$ cat config.mk
export PLATFORM = asap7
export DESIGN_NAME = wb_stage_flat
export DESIGN_NICKNAME = d
export VERILOG_FILES = /design/src/rtl/beta_pkg.sv /design/src/rtl/wb_stage_if.sv /design/src/rtl/wb_ld_timer.sv /design/src/rtl/wb_stage.sv /design/src/flat_wrapper.sv
export SDC_FILE = /design/constraint.sdc
export NUM_CORES = 1
export LEC_CHECK = 0
export BUFFER_PORTS_ARGS = -buffer_cell BUFx4_ASAP7_75t_R
export CORE_MARGIN = 1
export CORE_UTILIZATION = 35
export CORNER = BC
export CTS_BUF_LIST = BUFx16f_ASAP7_75t_R
export CTS_CLUSTER_DIAMETER = 30
export DETAILED_ROUTE_END_ITERATION = 8
export GPL_ROUTABILITY_DRIVEN = 0
export SYNTH_ARGS = -nofsm -noshare
export SYNTH_HDL_FRONTEND = slang
export SYNTH_SLANG_ARGS = --single-unit
$ cat constraint.sdc
# times in ps, capacitances in fF
create_clock -name clk -period 430 [get_ports clk]
set_input_delay 86 -clock clk [delete_from_list [all_inputs] [get_ports clk]]
set_output_delay 86 -clock clk [all_outputs]
set_load 1 [all_outputs]
$ cat src/rtl/beta_pkg.sv
// Shared Beta pipeline definitions: write-back state encoding, default widths
// and instruction field positions.
package beta_pkg;

    typedef enum logic [1:0] {
        IDLE    = 2'd0,
        RETIRE  = 2'd1,
        WAIT_LD = 2'd2
    } wb_state_t;

    localparam int XLEN_DEF     = 32;
    localparam int ZERO_REG_DEF = 31;
    localparam int IR_W         = 32;
    localparam int OPC_MSB      = 31;
    localparam int RC_MSB       = 25;
    localparam int RC_LSB       = 21;

endpackage

$ cat src/rtl/wb_stage_if.sv
// MEM-to-WB handshake/datapath bundle plus the register-file write port and
// the load bypass/hazard signals returned to decode.
interface wb_stage_if #(
    parameter int XLEN = 32,
    parameter int RA_W = 5
);
    logic            in_valid;
    logic            in_ready;
    logic [XLEN-1:0] pc;
    logic [31:0]     ir;
    logic [XLEN-1:0] y;
    logic            op_ld;
    logic            op_st;
    logic            op_jump;
    logic            mem_rd_valid;
    logic [XLEN-1:0] mem_rd;
    logic            rf_we;
    logic [RA_W-1:0] rf_w_addr;
    logic [XLEN-1:0] rf_w_data;
    logic            byp_pending;
    logic [RA_W-1:0] byp_pend_addr;

    modport master (
        output in_valid, pc, ir, y, op_ld, op_st, op_jump, mem_rd_valid, mem_rd,
        input  in_ready, rf_we, rf_w_addr, rf_w_data, byp_pending, byp_pend_addr
    );

    modport slave (
        input  in_valid, pc, ir, y, op_ld, op_st, op_jump, mem_rd_valid, mem_rd,
        output in_ready, rf_we, rf_w_addr, rf_w_data, byp_pending, byp_pend_addr
    );
endinterface

$ cat src/rtl/wb_ld_timer.sv
// Saturating wait counter for outstanding loads; expired is high once the
// count has reached LD_TIMEOUT.
module wb_ld_timer #(
    parameter int LD_TIMEOUT = 15
) (
    input  logic clk,
    input  logic rst,
    input  logic clr,
    input  logic en,
    output logic expired
);
    localparam int TW = (LD_TIMEOUT < 1) ? 1 : $clog2(LD_TIMEOUT + 1);

    logic [TW-1:0] cnt_q;
    logic [TW-1:0] cnt_d;

    assign expired = (cnt_q == TW'(LD_TIMEOUT));

    // Next count: clear wins, then count up until saturated.
    always_comb begin
        cnt_d = cnt_q;
        if (clr) begin
            cnt_d = {TW{1'b0}};
        end else if (en && !expired) begin
            cnt_d = cnt_q + TW'(1);
        end else begin
            cnt_d = cnt_q;
        end
    end

    // Counter register.
    always_ff @(posedge clk or posedge rst) begin
        if (rst) begin
            cnt_q <= {TW{1'b0}};
        end else begin
            cnt_q <= cnt_d;
        end
    end
endmodule

$ cat src/rtl/wb_stage.sv
// Beta write-back stage: registers MEM results under valid/ready, waits for
// late load data with a timeout, and drives the RF write port and bypass info.
module wb_stage
    import beta_pkg::*;
#(
    parameter int XLEN       = XLEN_DEF,
    parameter int RA_W       = 5,
    parameter int ZERO_REG   = ZERO_REG_DEF,
    parameter int LD_TIMEOUT = 15,
    parameter int CNT_W      = 32
) (
    input  logic             clk,
    input  logic             rst,
    wb_stage_if.slave        bus,
    output logic [IR_W-1:0]  ir_next,
    output logic [CNT_W-1:0] retire_count,
    output logic             mem_err
);
    localparam logic [RA_W-1:0] ZERO_ADDR = RA_W'(ZERO_REG);

    wb_state_t        state_q, state_d;
    logic [XLEN-1:0]  pc_q, pc_d;
    logic [IR_W-1:0]  ir_q, ir_d;
    logic [XLEN-1:0]  y_q, y_d;
    logic             op_ld_q, op_ld_d;
    logic             op_st_q, op_st_d;
    logic             op_jump_q, op_jump_d;
    logic [XLEN-1:0]  ld_data_q, ld_data_d;
    logic [CNT_W-1:0] retire_count_q, retire_count_d;
    logic             mem_err_q, mem_err_d;

    logic             in_ready_s;
    logic             transfer_s;
    logic             tmr_expired_s;
    logic [RA_W-1:0]  rc_s;

    assign in_ready_s = (state_q != WAIT_LD);
    assign transfer_s = bus.in_valid && in_ready_s;
    assign rc_s       = ir_q[RC_LSB +: RA_W];

    wb_ld_timer #(
        .LD_TIMEOUT (LD_TIMEOUT)
    ) u_ld_timer (
        .clk     (clk),
        .rst     (rst),
        .clr     (state_q != WAIT_LD),
        .en      ((state_q == WAIT_LD) && !bus.mem_rd_valid),
        .expired (tmr_expired_s)
    );

    // Next-state and stage-register capture.
    always_comb begin
        state_d        = state_q;
        pc_d           = pc_q;
        ir_d           = ir_q;
        y_d            = y_q;
        op_ld_d        = op_ld_q;
        op_st_d        = op_st_q;
        op_jump_d      = op_jump_q;
        ld_data_d      = ld_data_q;
        mem_err_d      = mem_err_q;
        retire_count_d = retire_count_q;

        if (state_q == RETIRE) begin
            retire_count_d = retire_count_q + CNT_W'(1);
        end else begin
            retire_count_d = retire_count_q;
        end

        case (state_q)
            IDLE, RETIRE: begin
                if (transfer_s) begin
                    pc_d      = bus.pc;
                    ir_d      = bus.ir;
                    y_d       = bus.y;
                    op_ld_d   = bus.op_ld;
                    op_st_d   = bus.op_st;
                    op_jump_d = bus.op_jump;
                    if (!bus.op_ld) begin
                        state_d = RETIRE;
                    end else if (bus.mem_rd_valid) begin
                        ld_data_d = bus.mem_rd;
                        state_d   = RETIRE;
                    end else begin
                        state_d = WAIT_LD;
                    end
                end else begin
                    state_d = IDLE;
                end
            end
            // Data arriving in the final timer cycle still completes the load.
            WAIT_LD: begin
                if (bus.mem_rd_valid) begin
                    ld_data_d = bus.mem_rd;
                    state_d   = RETIRE;
                end else if (tmr_expired_s) begin
                    mem_err_d = 1'b1;
                    state_d   = IDLE;
                end else begin
                    state_d = WAIT_LD;
                end
            end
            default: begin
                state_d = IDLE;
            end
        endcase
    end

    // Stage registers, retire counter and sticky error flag.
    always_ff @(posedge clk or posedge rst) begin
        if (rst) begin
            state_q        <= IDLE;
            pc_q           <= {XLEN{1'b0}};
            ir_q           <= {IR_W{1'b0}};
            y_q            <= {XLEN{1'b0}};
            op_ld_q        <= 1'b0;
            op_st_q        <= 1'b0;
            op_jump_q      <= 1'b0;
            ld_data_q      <= {XLEN{1'b0}};
            retire_count_q <= {CNT_W{1'b0}};
            mem_err_q      <= 1'b0;
        end else begin
            state_q        <= state_d;
            pc_q           <= pc_d;
            ir_q           <= ir_d;
            y_q            <= y_d;
            op_ld_q        <= op_ld_d;
            op_st_q        <= op_st_d;
            op_jump_q      <= op_jump_d;
            ld_data_q      <= ld_data_d;
            retire_count_q <= retire_count_d;
            mem_err_q      <= mem_err_d;
        end
    end

    // Write-data select and bypass address, decoded from stage registers.
    always_comb begin
        bus.rf_w_data     = y_q;
        bus.byp_pend_addr = {RA_W{1'b0}};
        if (op_ld_q) begin
            bus.rf_w_data = ld_data_q;
        end else if (op_jump_q) begin
            bus.rf_w_data = pc_q;
        end else begin
            bus.rf_w_data = y_q;
        end
        if (bus.byp_pending) begin
            bus.byp_pend_addr = rc_s;
        end else begin
            bus.byp_pend_addr = {RA_W{1'b0}};
        end
    end

    assign bus.in_ready    = in_ready_s;
    assign bus.rf_we       = (state_q == RETIRE) && !op_st_q && (rc_s != ZERO_ADDR);
    assign bus.rf_w_addr   = rc_s;
    assign bus.byp_pending = (state_q == WAIT_LD) && (rc_s != ZERO_ADDR);
    assign ir_next         = ir_q;
    assign retire_count    = retire_count_q;
    assign mem_err         = mem_err_q;
endmodule

$ cat src/flat_wrapper.sv
// flat-port wrapper written by rule: the top's interface ports become plain ports
module wb_stage_flat import beta_pkg::*;
#(
    parameter int XLEN       = XLEN_DEF,
    parameter int RA_W       = 5,
    parameter int ZERO_REG   = ZERO_REG_DEF,
    parameter int LD_TIMEOUT = 15,
    parameter int CNT_W      = 32
)
  (clk, rst, ir_next, retire_count, mem_err, bus_in_valid, bus_pc, bus_ir, bus_y, bus_op_ld, bus_op_st, bus_op_jump, bus_mem_rd_valid, bus_mem_rd, bus_in_ready, bus_rf_we, bus_rf_w_addr, bus_rf_w_data, bus_byp_pending, bus_byp_pend_addr);
  wb_stage_if #(.XLEN(XLEN), .RA_W(RA_W)) bus_i ();
  input  logic clk;
  input  logic rst;
  output logic [IR_W-1:0] ir_next;
  output logic [CNT_W-1:0] retire_count;
  output logic mem_err;
  input wire logic [$bits(bus_i.in_valid)-1:0] bus_in_valid;
  input wire logic [$bits(bus_i.pc)-1:0] bus_pc;
  input wire logic [$bits(bus_i.ir)-1:0] bus_ir;
  input wire logic [$bits(bus_i.y)-1:0] bus_y;
  input wire logic [$bits(bus_i.op_ld)-1:0] bus_op_ld;
  input wire logic [$bits(bus_i.op_st)-1:0] bus_op_st;
  input wire logic [$bits(bus_i.op_jump)-1:0] bus_op_jump;
  input wire logic [$bits(bus_i.mem_rd_valid)-1:0] bus_mem_rd_valid;
  input wire logic [$bits(bus_i.mem_rd)-1:0] bus_mem_rd;
  output wire logic [$bits(bus_i.in_ready)-1:0] bus_in_ready;
  output wire logic [$bits(bus_i.rf_we)-1:0] bus_rf_we;
  output wire logic [$bits(bus_i.rf_w_addr)-1:0] bus_rf_w_addr;
  output wire logic [$bits(bus_i.rf_w_data)-1:0] bus_rf_w_data;
  output wire logic [$bits(bus_i.byp_pending)-1:0] bus_byp_pending;
  output wire logic [$bits(bus_i.byp_pend_addr)-1:0] bus_byp_pend_addr;
  assign bus_i.in_valid = bus_in_valid;
  assign bus_i.pc = bus_pc;
  assign bus_i.ir = bus_ir;
  assign bus_i.y = bus_y;
  assign bus_i.op_ld = bus_op_ld;
  assign bus_i.op_st = bus_op_st;
  assign bus_i.op_jump = bus_op_jump;
  assign bus_i.mem_rd_valid = bus_mem_rd_valid;
  assign bus_i.mem_rd = bus_mem_rd;
  assign bus_in_ready = bus_i.in_ready;
  assign bus_rf_we = bus_i.rf_we;
  assign bus_rf_w_addr = bus_i.rf_w_addr;
  assign bus_rf_w_data = bus_i.rf_w_data;
  assign bus_byp_pending = bus_i.byp_pending;
  assign bus_byp_pend_addr = bus_i.byp_pend_addr;
  wb_stage #(.XLEN(XLEN), .RA_W(RA_W), .ZERO_REG(ZERO_REG), .LD_TIMEOUT(LD_TIMEOUT), .CNT_W(CNT_W)) u_core (.clk(clk), .rst(rst), .bus(bus_i), .ir_next(ir_next), .retire_count(retire_count), .mem_err(mem_err));
endmodule
==> results of run 1 <==
==> critical path, cell delays in order (launching register included) <==
cell and delay (ps):
DFFASRHQNx1 42, BUFx3 45, NAND2x1 24, OA21x2 19, AO21x1 15, BUFx4 18
==> per-stage QoR <==
| stage | std cells | power (mW) | setup slack, ps | hold slack, ps |
|---|---|---|---|---|
| after floorplan | 999 | 1.031 | 24.15 | 41.81 |
| after global placement | 1341 | 1.204 | 166.8 | 42.18 |
| after detailed placement | 1341 | 1.206 | 165.0 | 42.25 |
| after CTS | 1373 | 1.879 | 116.3 | 42.54 |
| after global routing | 1373 | 1.923 | 110.3 | 43.95 |
| final | 1373 | 1.861 | 118.9 | 42.18 |
==> cells in the final DEF, fill, tap and decap left out, types with 7 or more instances in the layout <==
cell type    instances
OR5x1                8
INVx5                7
OR2x2                7
AO21x1              35
BUFx3                9
OA21x2             163
BUFx16f             17
TIEHIx1            170
NOR2x1              40
NAND2x1            166
INVx1              104
OR4x1               10
BUFx4              244
DFFASRHQNx1        170
AND3x1              10
XNOR2x2             24
OR3x1               14
==> area by class of cell <==
class / instances / area, um2
fill: 1788 / 178.3
sequential: 170 / 64.44
multi-input combinational: 504 / 49.51
timing repair buffer: 257 / 26.27
tie: 170 / 7.436
clock buffer: 17 / 5.453
inverter: 104 / 4.578
tap: 136 / 3.966
clock inverter: 15 / 2.041
==> routing by layer <==
layer  vias to the layer above  share of wire, %
M1                        3245                 -
M2                        4622                37
M3                         465                44
M4                         143                12
M5                           0               6.1
M6                           0                 0
M7                           -                 0
==> cell usage after synthesis <==
cell and instances:
DFFASRHQNx1 170, NAND2x1 167, OA21x2 163, INVx1 104, BUFx2 50, NOR2x1 40, AO21x1 35, XNOR2x2 24
OR3x1 14, AND3x1 10, OR4x1 10, OR5x1 8, OR2x2 7, AND2x2 5, OAI21x1 5, XNOR2x1 4
AOI21x1 3, OR3x4 3, OA211x2 2, OR4x2 2, AND4x1 1, BUFx3 1, OR3x2 1, TIEHIx1 1
==> kinds of logic (layout without fill, tap and decap cells) <==
group           after synthesis  after routing  synth area share [%]
simple gates                268            268                 19.67
compound gates              208            208                 17.07
flops                       170            170                 52.73
buf+inv                     155            393                 6.776
xor+xnor                     28             28                 3.722
other cells                   1            170               0.03579
==> flip-flops by register name (all words and copies together) (netlist names) <==
register,cells
u_core.ir_next,32
u_core.ld_data_q,32
u_core.mem_err,1
u_core.retire_count,32
u_core.state_q,2
u_core.op_st_q,1
u_core.u_ld_timer.cnt_q,4
u_core.op_jump_q,1
u_core.pc_q,32
u_core.op_ld_q,1
u_core.y_q,32
==> power groups by stage <==
stage          Clock [mW]  Sequential [mW]  Combinational [mW]
2_1_floorplan           0            0.687               0.344
3_3_place_gp            0            0.688               0.515
3_5_place_dp            0            0.688               0.518
4_1_cts             0.680            0.680               0.519
5_1_grt             0.698            0.685               0.540
6_report            0.668            0.679               0.514
==> final timing paths <==
kind                                    startpoint                 endpoint
setup / recovery                  u_core.op_jump_q        bus_rf_w_data[21]
hold / removal             u_core.retire_count[31]  u_core.retire_count[31]
setup reg to reg                 u_core.state_q[1]     u_core.ld_data_q[12]
hold reg to reg            u_core.retire_count[31]  u_core.retire_count[31]
max in group asynchronous                      rst           u_core.pc_q[2]
min in group asynchronous                      rst           u_core.y_q[10]
==> impl_metrics.py, run 1 <==
metrics = {
    "placed_design": {
        "hpwl_um": 1990,
        "numPortBuffers": 244,
        "place_area_um2": 156.2,
    },
    "grt": {
        "grt_pass1_wl_um": 4205,
        "grtUsagem4_pct": 4.425,
        "m3_usage_pct": 13.83,
        "use_m2_pct": 16.86,
        "grt_max_degree": 75,
        "grt-busiest-layer": "M2",
        "first_global_vias": 7957,
        "grt-ovfl-total": 0,
        "gr-usage-all-layers_pct": 7.755,
    },
    "routing": {
        "drtPass1Iterations": 4,
        "wl_m4_um": 330,
        "postRouteAntennaNets": 0,
        "vias_per_cell": 6.173,
        "drcViolationCount": 0,
        "vias": 8475,
        "routedWlPerCell_um": 1.960,
        "routed-wl-m3_um": 1188,
        "drtIter0Drc": 181,
        "m2_length_um": 1009,
        "drt-total-wl_um": 2691,
    },
    "die": {
        "core_area_um2": 342.0,
        "dieArea_um2": 428.0,
        "die_w_um": 20.69,
        "initial_core_util_pct": 35.73,
        "rows": 68,
        "io_pins": 245,
        "die_y_um": 20.69,
    },
    "yosys": {
        "avgSynthCellArea_um2": 0.1473,
        "seq_area_frac_synth_pct": 52.73,
        "synth_seq_cells": 170,
        "yosysTopAreaCell": "DFFASRHQNx1",
        "synth_warnings": 1,
        "ys_top_cells_by_area": "DFFASRHQNx1 (53%), OA21x2 (14%), NAND2x1 (12%), INVx1 (3.7%), XNOR2x2 (3.1%)",
        "syn_inst": 830,
        "yosysUniqueCellTypes": 24,
        "syn_area_um2": 122.2,
        "netlist.area_leader.share_pct": 52.73,
    },
    "pwr": {
        "leakage_nw": 86.47,
        "switching_share_pct": 30.32,
        "p_int_mw": 1.297,
        "switching_power_uw": 564.2,
        "power.density_mw_per_mm2": 11370,
        "clkPwrFrac_pct": 35.9,
        "comb_power_share_pct": 27.6,
        "seqPwrFrac_pct": 36.5,
        "peakVddDrop_uv": 4966,
    },
    "timing": {
        "fin_crit_sh_pct": 72.36,
        "fin_tns_setup_ps": 0,
        "timing.fmax_mhz": 3214,
        "setup_viol": 0,
        "worst_slew_pin_slew_ps": 171.9,
        "period_needed_ps": 311.1,
        "maxSlewViolCount": 0,
        "rsz0062_at_grt": "false",
        "slew_headroom_pct": 46.27,
        "hold_viol_final": 0,
        "skew_ps": 6.154,
    },
    "worst_setup_path": {
        "crit_path_start_kind": "flip-flop",
        "worst_setup_path_end_kind": "output pin",
        "r2r_slack_ps": 168,
        "crit_arrival_ps": 225,
        "crit_type": "reg2out",
        "worstPathMaxFanout": 46,
        "worstRegToRegCells": 5,
        "cp.required_ps": 344,
    },
    "outcome": {
        "outcome": "finished clean",
    },
    "clocking": {
        "cts_setup_buffers": 0,
        "cts_resized": 0,
        "clkLatencyLatePin_ps": 50,
        "path_clk_slew_ps": 14,
        "cts_buffers": 17,
        "tritoncts": "built",
        "cts.root.buffer_cell": "BUFx16f",
        "clock_path_buffers": 2,
        "h-tree-depth": 4,
        "cts_hold_buffers": 0,
        "cts.sinks": 170,
    },
    "finish": {
        "drive_gt1_share_pct": 40.18,
        "stdcell_area_um2": 163.7,
        "layout.nets": 1359,
        "fin_util_pct": 47.86,
        "area_growth_pct": 33.94,
        "antennaDiodeCount": 0,
    },
    "worst_hold_path": {
        "holdPathStages": 2,
        "min_path_type": "reg2reg",
    },
    "flow_run": {
        "max_cap_viol_count": 0,
    },
}
Note: power is estimated with default switching activity, not from simulation.
==> run 2, diff against run 1 <==
- clock period: 430 -> 262 ps (I/O delays scaled with it)
==> impl_metrics.py, run 2 (synthesis gave the netlist of run 1 again) <==
metrics = {
    "finish": {
        "layout.nets": 1376,
        "fill_cells": 1810,
        "layout_common_cells": "BUFx4 (244), DFFASRHQNx1 (170), TIEHIx1 (170), OA21x2 (163), NAND2x1 (160)",
        "final_common_cell": "BUFx4",
        "drive_gt1_share_pct": 41.26,
        "antennaDiodeCount": 0,
        "stdcell_count": 1389,
        "area_growth_pct": 36.04,
        "fin_util_pct": 48.61,
        "stdcell_area_um2": 166.3,
    },
    "routing": {
        "vias": 8671,
        "drcViolationCount": 0,
        "routedWlPerCell_um": 2.043,
        "drt-total-wl_um": 2838,
        "postRouteAntennaNets": 0,
        "vias_per_cell": 6.243,
        "drtIter0Drc": 149,
        "drtPass1Iterations": 4,
    },
    "pwr": {
        "power_mw": 3.054,
        "leakage_nw": 89.63,
        "power.density_mw_per_mm2": 18370,
        "peakVddDrop_uv": 9153,
    },
    "worst_setup_path": {
        "cp_top_family": "buffers and inverters",
        "worstPathMaxFanout": 9,
        "rr_endpoint": "u_core.retire_count[26]",
        "crit_type": "reg2out",
        "crit_path_max_incr_delay_ps": 48,
        "worst_setup_path_end_kind": "output pin",
        "r2r_slack_ps": 32,
        "cp.required_ps": 210,
        "r2r_start": "u_core.retire_count[8]",
        "crit_path_start_kind": "flip-flop",
        "crit_arrival_ps": 202,
        "startpoint": "u_core.op_jump_q",
        "cp_num_buf_inv": 3,
        "worstRegToRegCells": 5,
        "cp_slowest_cell": "DFFASRHQNx1",
        "path_cells": "BUFx6f -> BUFx24 -> NAND2x2 -> OA21x2 -> AO21x1 -> BUFx4",
    },
    "clocking": {
        "clock_path_buffers": 2,
        "cts.root.buffer_cell": "BUFx16f",
        "h-tree-depth": 4,
        "path_clk_slew_ps": 12,
        "tritoncts": "built",
        "cts.sinks": 170,
        "cts_buffers": 17,
        "clkLatencyLatePin_ps": 49,
    },
    "flow_run": {
        "max_cap_viol_count": 0,
    },
    "timing": {
        "fin_crit_sh_pct": 97.21,
        "hold_viol_final": 0,
        "fin_hold_ws_ps": 22.60,
        "worst_slew_pin_slew_ps": 104.8,
        "rsz0062_at_grt": "true",
        "timing.fmax_mhz": 3926,
        "maxSlewViolCount": 0,
        "fin_tns_setup_ps": 0,
        "period_needed_ps": 254.7,
        "setup_viol": 0,
        "slew_headroom_pct": 67.26,
        "skew_ps": 5.532,
        "fin_ws_ps": 7.303,
    },
    "die": {
        "dieArea_um2": 428.0,
        "die_y_um": 20.69,
        "core_area_um2": 342.0,
        "rows": 68,
        "die_w_um": 20.69,
        "initial_core_util_pct": 35.73,
        "io_pins": 245,
    },
    "grt": {
        "first_global_vias": 8212,
        "grt_max_degree": 66,
        "grt_pass1_wl_um": 4312,
        "gr-usage-all-layers_pct": 7.898,
        "grt-ovfl-total": 0,
    },
    "placed_design": {
        "numPortBuffers": 244,
        "place_area_um2": 157.8,
        "hpwl_um": 2066,
        "dp_cells": 1351,
        "preCtsSetupSlack_ps": 35.29,
    },
    "worst_hold_path": {
        "min_path_type": "in2async",
    },
    "outcome": {
        "outcome": "finished clean",
    },
}
run 2: cell types whose count changed in the layout (fill, tap and decap cells not counted), sizes merged:
cell and change:
CKINVDC -2, INV +1, BUF +17
run 2: layout make-up:
class                   count  area, um2  share of cell area (%)
flip-flops and latches    170      64.44                   38.76
tie cells                 170      7.436                   4.472
multi-input cells         504      49.86                   29.99
clock inverters            14      1.254                  0.7541
repair buffers            274      29.28                   17.61
inverters                 104      4.578                   2.753
well taps                 136      3.966                   2.385
clock buffers              17      5.453                   3.280
run 2: routing by layer:
| layer | GRT usage, % | part of all wire, % | vias to the layer above | wire length, um |
|---|---|---|---|---|
| M1 | - | - | 3279 | - |
| M2 | 17.28 | 39 | 4772 | 1107 |
| M3 | 14.41 | 44 | 477 | 1262 |
| M4 | 4.162 | 11 | 143 | 309 |
| M5 | 3.365 | 5.6 | 0 | 158 |
| M6 | 0 | 0 | 0 | 0 |
| M7 | 0 | 0 | - | 0 |
run 2: what timing repair did:
action / in CTS / in global routing
setup buffers: 0 / 4
hold buffers: 0 / 0
endpoints found under the hold margin: 0 / 0
setup endpoints to repair: 0 / 26
gates resized for setup: 0 / 6
run 2: worst max path at each step:
| stage | endpoint | depth (start not counted) | slack (ps) |
|---|---|---|---|
| 6_report | bus_rf_w_data[16] | 6 | 7 |
| 3_5_place_dp | u_core.retire_count[28] | 5 | 35 |
| 5_1_grt | bus_rf_w_data[1] | 6 | -2 |
| 3_3_place_gp | u_core.retire_count[28] | 5 | 39 |
| 4_1_cts | bus_in_ready | 4 | 1 |
| 2_1_floorplan | u_core.retire_count[28] | 5 | 45 |
run 2: power by group:
group	leakage, nW	total, mW	switching (mW)	internal, mW
Sequential	20.1	1.11	0.123	0.991
Clock	6.26	1.05	0.436	0.618
Combinational	63.3	0.885	0.351	0.534
Total	89.6	3.05	0.911	2.14
==> run 3, diff against run 2 <==
- CORE_UTILIZATION: 35 -> 49
- PLACE_DENSITY: default -> 0.78
==> impl_metrics.py, run 3 (synthesis gave the netlist of run 1 again) <==
metrics = {
    "timing": {
        "rsz0062_at_grt": "false",
        "fin_crit_sh_pct": 94.25,
        "maxSlewViolCount": 0,
        "setup_viol": 0,
        "worst_slew_pin_slew_ps": 113.3,
        "period_needed_ps": 246.9,
        "skew_ps": 9.042,
        "hold_viol_final": 0,
        "timing.fmax_mhz": 4050,
        "fin_tns_setup_ps": 0,
        "slew_headroom_pct": 64.59,
    },
    "routing": {
        "vias_per_cell": 6.351,
        "drtPass1Iterations": 4,
        "drt-total-wl_um": 2632,
        "vias": 8675,
        "drtIter0Drc": 167,
        "routedWlPerCell_um": 1.927,
        "drcViolationCount": 0,
        "postRouteAntennaNets": 0,
    },
    "die": {
        "rows": 58,
        "dieArea_um2": 316.6,
        "initial_core_util_pct": 49.67,
        "core_area_um2": 246.1,
        "die_w_um": 17.79,
        "io_pins": 245,
        "die_y_um": 17.79,
    },
    "clocking": {
        "clock_path_buffers": 2,
        "h-tree-depth": 4,
        "tritoncts": "built",
        "cts_buffers": 17,
        "cts.sinks": 170,
        "cts_hold_buffers": 0,
        "cts.root.buffer_cell": "BUFx16f",
        "clkLatencyLatePin_ps": 50,
        "path_clk_slew_ps": 11,
    },
    "worst_setup_path": {
        "crit_arrival_ps": 195,
        "worst_setup_path_end_kind": "output pin",
        "cp.required_ps": 210,
        "worstPathMaxFanout": 15,
        "worstRegToRegCells": 5,
        "crit_path_start_kind": "flip-flop",
        "crit_type": "reg2out",
    },
    "grt": {
        "grt_pass1_wl_um": 4084,
        "first_global_vias": 8117,
        "grt_max_degree": 60,
        "grt-ovfl-total": 0,
        "gr-usage-all-layers_pct": 9.890,
    },
    "placed_design": {
        "hpwl_um": 1953,
        "numPortBuffers": 244,
        "dp_cells": 1331,
    },
    "worst_hold_path": {
        "min_path_type": "in2reg",
        "holdPathStages": 2,
    },
    "outcome": {
        "outcome": "finished clean",
    },
    "finish": {
        "antennaDiodeCount": 0,
        "stdcell_count": 1366,
        "layout_common_cells": "BUFx4 (244), DFFASRHQNx1 (170), TIEHIx1 (170), NAND2x1 (165), OA21x2 (163)",
        "drive_gt1_share_pct": 40.96,
        "area_growth_pct": 34.81,
        "layout.nets": 1372,
        "final_common_cell": "BUFx4",
    },
    "pwr": {
        "power.density_mw_per_mm2": 18620,
        "leakage_nw": 88.10,
        "peakVddDrop_uv": 8850,
    },
    "flow_run": {
        "max_cap_viol_count": 0,
    },
}
-- run 3: cell types whose count changed in the layout (fill, tap and decap cells not counted), moves of 3 or more --
cell     delta
NAND2x2     -5
BUFx6f      -3
INVx1       -3
BUFx16f     -3
NAND2x1     +5
-- run 3: worst paths after layout --
check                                        startpoint                 endpoint  slack, ps
worst max-delay path                   u_core.op_jump_q        bus_rf_w_data[11]         15
worst min-delay path                     bus_mem_rd[18]     u_core.ld_data_q[18]         18
worst max register to register  u_core.retire_count[11]  u_core.retire_count[28]         30
worst min register to register  u_core.retire_count[31]  u_core.retire_count[31]         42
max in group asynchronous                           rst       u_core.ir_next[17]        158
min in group asynchronous                           rst     u_core.ld_data_q[18]         19
-- run 3: power breakdown --
part	switching (mW)	internal, mW
Sequential	0.120	0.991
Combinational	0.348	0.515
Clock	0.461	0.634
Total	0.929	2.14
-- run 3: per-stage QoR --
step	util, %	total power, mW	cell area (um2)	hold slack [ps]	setup slack, ps
final	66.96	3.069	164.8	17.58	15.07
after detailed placement	63.72	1.981	156.8	41.77	35.66
after CTS	66.77	3.071	164.3	19.10	1.666
after global routing	66.96	3.157	164.8	14.26	3.793
after floorplan	-	1.685	129.6	41.81	44.85
after global placement	63.72	1.973	156.8	42.02	39.20
-- run 3: layout make-up --
cell class              instances  area (um2)
clock inverters                15       2.027
well taps                     116       3.383
inverters                     104       4.578
flip-flops and latches        170       64.44
repair buffers                270       27.88
tie cells                     170       7.436
clock buffers                  17       5.453
multi-input cells             504       49.57
fillers                      1325       81.31
-- run 3: what timing repair did --
item,4_1_cts,5_1_grt
gates resized for setup,1,7
setup endpoints to repair,1,28
setup buffers,0,1
gates cloned,0,2
-- run 3: routing by layer --
metal  wire, um  share of wire [%]  vias up  GRT usage (%)
M3         1231                 47      539          18.57
M1            -                  -     3271              -
M7            0                  0        -              0
M5          146                5.5        2          4.055
M2          925                 35     4709          21.84
M6            0                  0        0              0
M4          327                 12      154          4.765
-- run 3: critical path, stage by stage (launching register included) --
cell and delay [ps]:
DFFASRHQNx1 39, BUFx3 19, BUFx12 23, NAND2x1 14, OA21x2 17, AO21x1 13
BUFx4 18
